<file path="config.mk">
export PLATFORM = asap7
export DESIGN_NAME = vec_mem_seq
export DESIGN_NICKNAME = d
export VERILOG_FILES = /design/src/rtl/vec_mem_seq.sv
export SDC_FILE = /design/constraint.sdc
export NUM_CORES = 2
export LEC_CHECK = 0
export BUFFER_PORTS_ARGS = -buffer_cell BUFx4_ASAP7_75t_R
export CAP_MARGIN = 15
export CORE_MARGIN = 3
export CORE_UTILIZATION = 35
export CORNER = BC
export DETAILED_ROUTE_END_ITERATION = 10
export GPL_TIMING_DRIVEN = 1
export PLACE_DENSITY_LB_ADDON = 0.3
export RECOVER_POWER = 50
export SYNTH_ARGS = -nofsm -noshare
export SYNTH_HDL_FRONTEND = slang
export SYNTH_SLANG_ARGS = --single-unit
</file>
<file path="constraint.sdc">
# times in ps, capacitances in fF
create_clock -name clk -period 550 [get_ports clk]
set_input_delay 55 -clock clk [delete_from_list [all_inputs] [get_ports clk]]
set_output_delay 55 -clock clk [all_outputs]
set_load 3 [all_outputs]
</file>
<file path="src/rtl/vec_mem_seq.sv">
// Vector memory access sequencer.
// Splits one vector load/store into NBEATS beats of four strided lane
// accesses toward a 4-port memory, and gathers load lanes into ld_data.
module vec_mem_seq #(
  parameter int WIDTH  = 32,
  parameter int NBEATS = 4,
  parameter int RD_LAT = 1
) (
  input  logic                      clk,
  input  logic                      rst_n,
  input  logic                      start,
  input  logic                      is_store,
  input  logic [WIDTH-1:0]          base_addr,
  input  logic [WIDTH-1:0]          stride,
  input  logic [WIDTH*4*NBEATS-1:0] st_data,
  output logic                      busy,
  output logic                      done,
  output logic [WIDTH*4*NBEATS-1:0] ld_data,
  output logic                      mem_we,
  output logic [WIDTH-1:0]          mem_addr1,
  output logic [WIDTH-1:0]          mem_addr2,
  output logic [WIDTH-1:0]          mem_addr3,
  output logic [WIDTH-1:0]          mem_addr4,
  output logic [WIDTH-1:0]          mem_wd1,
  output logic [WIDTH-1:0]          mem_wd2,
  output logic [WIDTH-1:0]          mem_wd3,
  output logic [WIDTH-1:0]          mem_wd4,
  input  logic [WIDTH-1:0]          mem_rd1,
  input  logic [WIDTH-1:0]          mem_rd2,
  input  logic [WIDTH-1:0]          mem_rd3,
  input  logic [WIDTH-1:0]          mem_rd4
);

  localparam int VW = WIDTH * 4 * NBEATS;
  localparam int BW = (NBEATS > 1) ? $clog2(NBEATS) : 1;

  localparam logic [1:0] IDLE  = 2'd0;
  localparam logic [1:0] ISSUE = 2'd1;
  localparam logic [1:0] DRAIN = 2'd2;
  localparam logic [1:0] DONE  = 2'd3;

  logic [1:0]       state_reg;
  logic [BW-1:0]    beat_reg;
  logic             is_store_reg;
  logic [WIDTH-1:0] stride4_reg;
  logic [VW-1:0]    st_buf_reg;   // store elements of the beats not yet driven
  logic             we_reg;
  logic [VW-1:0]    ld_data_reg;
  logic [WIDTH-1:0] addr_reg [4];
  logic [WIDTH-1:0] wd_reg   [4];
  logic [WIDTH-1:0] rd_lane  [4];

  logic             accept;
  logic             last_beat;
  logic             advance;
  logic             cap_en;
  logic [BW-1:0]    cap_beat;

  assign accept    = (state_reg == IDLE) && start;
  assign last_beat = (beat_reg == BW'(NBEATS - 1));
  assign advance   = (state_reg == ISSUE) && !last_beat;

  assign busy    = (state_reg != IDLE);
  assign done    = (state_reg == DONE);
  assign mem_we  = we_reg;
  assign ld_data = ld_data_reg;

  assign mem_addr1 = addr_reg[0];
  assign mem_addr2 = addr_reg[1];
  assign mem_addr3 = addr_reg[2];
  assign mem_addr4 = addr_reg[3];
  assign mem_wd1   = wd_reg[0];
  assign mem_wd2   = wd_reg[1];
  assign mem_wd3   = wd_reg[2];
  assign mem_wd4   = wd_reg[3];
  assign rd_lane[0] = mem_rd1;
  assign rd_lane[1] = mem_rd2;
  assign rd_lane[2] = mem_rd3;
  assign rd_lane[3] = mem_rd4;

  // Control FSM: command latch, beat counter and store-data shifter
  always_ff @(posedge clk or negedge rst_n) begin
    if (!rst_n) begin
      state_reg    <= IDLE;
      beat_reg     <= '0;
      is_store_reg <= 1'b0;
      stride4_reg  <= '0;
      st_buf_reg   <= '0;
    end else begin
      case (state_reg)
        IDLE: begin
          if (start) begin
            state_reg    <= ISSUE;
            beat_reg     <= '0;
            is_store_reg <= is_store;
            stride4_reg  <= stride << 2;
            st_buf_reg   <= st_data >> (4 * WIDTH);
          end
        end
        ISSUE: begin
          if (last_beat) begin
            if (!is_store_reg && RD_LAT != 0) state_reg <= DRAIN;
            else                              state_reg <= DONE;
          end else begin
            beat_reg   <= beat_reg + 1'b1;
            st_buf_reg <= st_buf_reg >> (4 * WIDTH);
          end
        end
        DRAIN:   state_reg <= DONE;
        default: state_reg <= IDLE;
      endcase
    end
  end

  // Shared write enable: high exactly for the store beats
  always_ff @(posedge clk or negedge rst_n) begin
    if (!rst_n) we_reg <= 1'b0;
    else        we_reg <= (accept && is_store) || (advance && is_store_reg);
  end

  // Per-lane address/data registers; addresses step by 4*stride per beat
  for (genvar gi = 0; gi < 4; gi++) begin : g_lane
    logic [WIDTH-1:0] lane_off;

    // stride * gi built from a shift and an add
    assign lane_off = (((gi / 2) != 0) ? (stride << 1) : '0)
                    + (((gi % 2) != 0) ? stride : '0);

    // Lane gi: load first beat on accept, step on each further beat, else hold
    always_ff @(posedge clk or negedge rst_n) begin
      if (!rst_n) begin
        addr_reg[gi] <= '0;
        wd_reg[gi]   <= '0;
      end else if (accept) begin
        addr_reg[gi] <= base_addr + lane_off;
        wd_reg[gi]   <= is_store ? st_data[WIDTH*gi +: WIDTH] : '0;
      end else if (advance) begin
        addr_reg[gi] <= addr_reg[gi] + stride4_reg;
        wd_reg[gi]   <= is_store_reg ? st_buf_reg[WIDTH*gi +: WIDTH] : '0;
      end
    end
  end

  // Capture timing follows the memory read latency
  if (RD_LAT == 0) begin : g_cap_comb
    assign cap_en   = (state_reg == ISSUE) && !is_store_reg;
    assign cap_beat = beat_reg;
  end else begin : g_cap_reg
    logic          cap_valid_reg;
    logic [BW-1:0] cap_beat_reg;

    // Delay the load-beat tag by one cycle to line up with registered read data
    always_ff @(posedge clk or negedge rst_n) begin
      if (!rst_n) begin
        cap_valid_reg <= 1'b0;
        cap_beat_reg  <= '0;
      end else begin
        cap_valid_reg <= (state_reg == ISSUE) && !is_store_reg;
        cap_beat_reg  <= beat_reg;
      end
    end

    assign cap_en   = cap_valid_reg;
    assign cap_beat = cap_beat_reg;
  end

  // Gather read lanes into the elements of the captured beat only
  always_ff @(posedge clk or negedge rst_n) begin
    if (!rst_n) begin
      ld_data_reg <= '0;
    end else if (cap_en) begin
      for (int b = 0; b < NBEATS; b++) begin
        if (cap_beat == BW'(b)) begin
          for (int i = 0; i < 4; i++) begin
            ld_data_reg[WIDTH*(4*b+i) +: WIDTH] <= rd_lane[i];
          end
        end
      end
    end
  end

endmodule

</file>
# Word level (Yosys, flattened, before mapping)
# Cells that the tools add are included.
dict set report word_totals {
  in_bits 708
  ff_bits 1319
  output_inout_bits 771
  elab_cells 93
}
dict set report op_classes {
  muxes 34
  reduce_logical 20
  addsub 9
  eq_ne 10
}
# cell n
set op_table {}
lappend op_table {{$mux W512} 2}
lappend op_table {{$pmux W512 S2} 1}
lappend op_table {{$mux W32} 24}
lappend op_table {{$add A32 B32 Y32} 8}
lappend op_table {{$reduce_and A2 Y1} 6}
lappend op_table {{$eq A2 B2 Y1 const B} 5}
lappend op_table {{$mux W2} 4}
lappend op_table {{$ne A2 B2 Y1 const B} 3}
lappend op_table {{$pmux W2 S3} 1}
lappend op_table {{$reduce_bool A2 Y1} 3}
lappend op_table {{$logic_and A1 B1 Y1} 5}
lappend op_table {{$eq A2 B1 Y1 const B} 2}
lappend op_table {{$logic_not A2 Y1} 2}
lappend op_table {{$pmux W2 S2} 1}
lappend op_table {{$reduce_and A3 Y1} 1}
lappend op_table {{$add A2 B1 Y2 const B} 1}
lappend op_table {{$logic_not A1 Y1} 2}
lappend op_table {{$logic_or A1 B1 Y1} 1}
lappend op_table {{$mux W1} 1}

# Longest topological paths before layout
dict set report logic_depth {
  depth_word 5
  mapped_depth 15
  ltp_nobuf 14
}

# Worst setup path after synthesis
# OpenSTA, ideal clock, no wires.
dict set report synth_timing {
  path_type {input-to-reg}
  start {in base_addr[2]}
  end {reg addr_reg, in the netlist mem_addr4[31]}
  n_path_buf 0
  slack_ps 182.8
  t_required_ps 535.3
  t_arrival_ps 352.5
  stages 12
  cell_sequence {FAx1 > FAx1 > INVx1 > MAJx2 > AO211x2 > AO21x1 > AO221x1 > AO21x1 > OA211x2 > OA211x2 > XNOR2x2 > OA21x2}
}
dict set report synth_via {
  elab_chain_cells 2
}
# element line_no
set synth_lines {}
lappend synth_lines {{from (decl)} 13} ;# input logic [WIDTH-1:0] base_addr,
lappend synth_lines {{$add A32 B32 Y32} 135} ;# addr_reg[gi] <= base_addr + lane_off;
lappend synth_lines {{$mux W32} 134} ;# end else if (accept) begin
lappend synth_lines {{to (signal, indexed assignment)} 135}
lappend synth_lines {{to (signal, indexed assignment)} 138} ;# addr_reg[gi] <= addr_reg[gi] + stride4_reg;
lappend synth_lines {{to (decl)} 49} ;# logic [WIDTH-1:0] addr_reg [4];
# Every way passes these cells.
# A chain may end at the register's enable or synchronous reset.

# Worst setup path in the final report
dict set report layout_timing {
  start {reg g_cap_reg.cap_valid_reg, in the netlist cap_en}
  end {reg ld_data_reg[219], in the netlist ld_data[219]}
}
dict set report layout_via {
  elab_chain_cells 1
}
# element line_no
set layout_lines {}
lappend layout_lines {{from (decl)} 149} ;# logic cap_valid_reg;
lappend layout_lines {{from (signal assigned)} 158} ;# cap_valid_reg <= (state_reg == ISSUE) && !is_store_reg;
lappend layout_lines {{$reduce_and A2 Y1 (no line)} --}
lappend layout_lines {{to (signal, indexed assignment)} 175} ;# ld_data_reg[WIDTH*(4*b+i) +: WIDTH] <= rd_lane[i];
lappend layout_lines {{to (decl)} 48} ;# logic [VW-1:0] ld_data_reg;
# Every way passes these cells.

==> results.txt <==
Min-Delay Startpoint: st_data[261]
Vert. Die Dim: 59.7 um
Synth async-reset ratio: 1.00
Core Region: 2870 um2
TritonCTS clock tree: built
CP required: 624 ps
DR vias/cell: 7.44
Power Density: 19,200 nW/um2
Crit-path slowest cell: BUFx2
Violated checks: capacitance limit, slew limit
Data arrival, critical path: 505 ps
CP Cell Sequence: INVx1 -> AND3x1 -> BUFx2 -> NOR2x1 -> AO21x1 -> BUFx2
Total of max-cap violations: 1
Design Area, Final: 1360 um2
Worst R2R Start: cap_en
Worst reg2reg endpoint: ld_data[219]
Vias in the first global route: 75,900
Clk slew on worst S/H paths: 20 ps
Hold path endpoint: st_buf_reg[133]
Commonest cells in the netlist: 1,189 x DFFASRHQNx1, 1,116 x INVx1, 753 x AO21x1, 477 x BUFx2, 449 x NOR2x1
Fmax: 2.32 GHz
Share of the synthesized area in the top cell type: 0.446
RSZ-0062 raised after global routing: false
Max_slew headroom: -0.414
Top-count cell post-synth: DFFASRHQNx1
Worst hold path depth: 4
Most numerous cell on the critical path: BUFx2
Port-buffer cells: 1,478
Pleak: 712 nW
Gpl congestion: 0.607
Grt total ovfl: 0
CP Capture Type: register
Chip width: 59.7 um
Seq cells post-synth: 1,189
Sequential fraction of the synthesis area: 0.446
CP max stage delay: 133 ps
DR WL/cell: 3.30 um
Vias: 87,500
Main synth FF type: DFFASRHQNx1
Gates resized, CTS repair: 0
WP buf/inv: 3
Initial DRT Pass Iterations: 5
Clock Latency Late Sink: 84 ps
Mapped Area: 1010 um2
Worst-Margin Slew: 453 ps
Total Wirelength: 38,800 um
Synth unique cells: 47
CP Launch Type: register
Placed Cells: 10,000
Detailed placement HPWL: 29,500 um
Synth area leader: DFFASRHQNx1
Post-layout min period: 431 ps
Total CTS buffers: 70
Nets: 11,800
Synth Area per Inst: 0.141 um2
Clock sinks: 1,189
Antenna diodes: 0
Global Route Usage Sum: 0.124
Setup TNS: 0 ps
WS Path Type: register to register
Fin crit share: 0.784
Family with the most delay on the worst path: buffers and inverters
DRT antenna net count: 0
Synth area leaders: DFFASRHQNx1 45%, AO21x1 6.5%, INVx1 4.8%
1st-iter DRT viols: 2,157
Final core utilization: 0.474
Site Rows: 198
Max Slew Vio Count: 286
Hold crit path type: input pin to register
Global-route wire length before repair: 53,400 um
Worst IR Drop VDD: 7.95 mV
Maximum level of the CTS H-tree: 3
Largest net degree at the start of global routing: 133
Fraction of layout cells with a size suffix above 1: 0.453
Register Area: 451 um2
Max FFs per register: 512
Clock root cell: BUFx16f
Worst reg2reg setup slack: 119 ps
FILL cells: 14,000
R2R depth: 6
Worst Skew: 12.2 ps
YS warnings: 1
Die area: 3570 um2
Crit path max fanout: 82
Mapped Cells: 7,176
Final Hold Viols: 0
CTS Hold Bufs: 1,584
Initial Util: 0.352
# IOs: 1,479
Area occupied by multi-input gates: 475 um2
Post-DP Area: 1210 um2
Post-CTS setup buffer count: 0
CTS Buffer Depth: 3
Drt drc: 0
Non-Filler Instances: 11,800
Final setup violation count: 0
Synth-to-layout area growth: 34.5%
Status: finished, violations left
-- per-layer routing --
metal / global-route usage / wire length [um] / share of wire / vias to the layer above
M1: - / - / - / 30100
M2: 0.266 / 12400 / 0.32 / 48900
M3: 0.240 / 17700 / 0.45 / 7396
M4: 0.0637 / 6430 / 0.17 / 1006
M5: 0.0421 / 2250 / 0.058 / 8
M6: 0 / 0 / 0 / 4
M7: 0.00113 / 42 / 0.0011 / -
-- cell families after synthesis --
| family | synth area share |
|---|---|
| adders and majority gates | 0.0325 |
| and+or+nand+nor | 0.139 |
| AOI/OAI and AO/OA | 0.237 |
| DFF | 0.446 |
| buffers and inverters | 0.0845 |
| xor gates and xnor gates | 0.0604 |
| other | 0.0000433 |
-- metrics by stage --
stage	setup slack (ps)	hold slack [ps]	power [W]
floorplan	183	37.2	0.0186
global placement	112	38.2	0.0222
detailed placement	110	38.5	0.0223
CTS	153	0.00470	0.0260
global route	107	9.46	0.0269
finish	119	16.6	0.0261
-- cells in the final DEF, fill, tap and decap left out, types with 40 or more instances in the layout --
master,synthesis,final
AND2x2,333,332
AND3x1,89,88
AO21x1,753,753
AO221x1,145,145
AO22x1,158,158
AOI21x1,291,291
BUFx2,477,1622
BUFx24,0,62
BUFx3,15,40
BUFx4,0,1478
DFFASRHQNx1,1189,1189
INVx1,1116,1116
MAJx2,196,196
NAND2x1,436,434
NOR2x1,449,448
OA211x2,309,309
OA21x2,322,322
OAI21x1,65,65
OR2x2,168,167
OR3x1,54,53
TIEHIx1,1,1189
XNOR2x2,126,126
XOR2x2,250,250
-- cell type report --
type	count	share of cell area
multi-input combinational	4374	0.349
clock buffer	92	0.0246
sequential	1189	0.332
timing repair buffer	3163	0.203
tie	1189	0.0383
tap	596	0.0128
inverter	1117	0.0360
clock inverter	34	0.00393
-- tightest hold or removal path, delay by kind of cell --
kind / cells / cell delay, ps
AOI/OAI and AO/OA: 2 / 31
buffers and inverters: 1 / 16
and+or+nand+nor: 1 / 8
-- report_power, final --
part / switching [W] / internal [W]
Combinational: 0.00770 / 0.00817
Sequential: 0.00147 / 0.00559
Clock: 0.00133 / 0.00187
-- worst max path at each step --
stage	startpoint	endpoint	cells past startpoint
final	cap_en	ld_data[219]	6
after global routing	cap_beat[0]	ld_data[219]	6
after CTS	stride4_reg[3]	mem_addr3[24]	12
after detailed placement	stride[2]	mem_addr4[31]	13
after global placement	stride[2]	mem_addr4[31]	13
after floorplan	base_addr[2]	mem_addr4[31]	12
(Power assumes the default switching activity.)
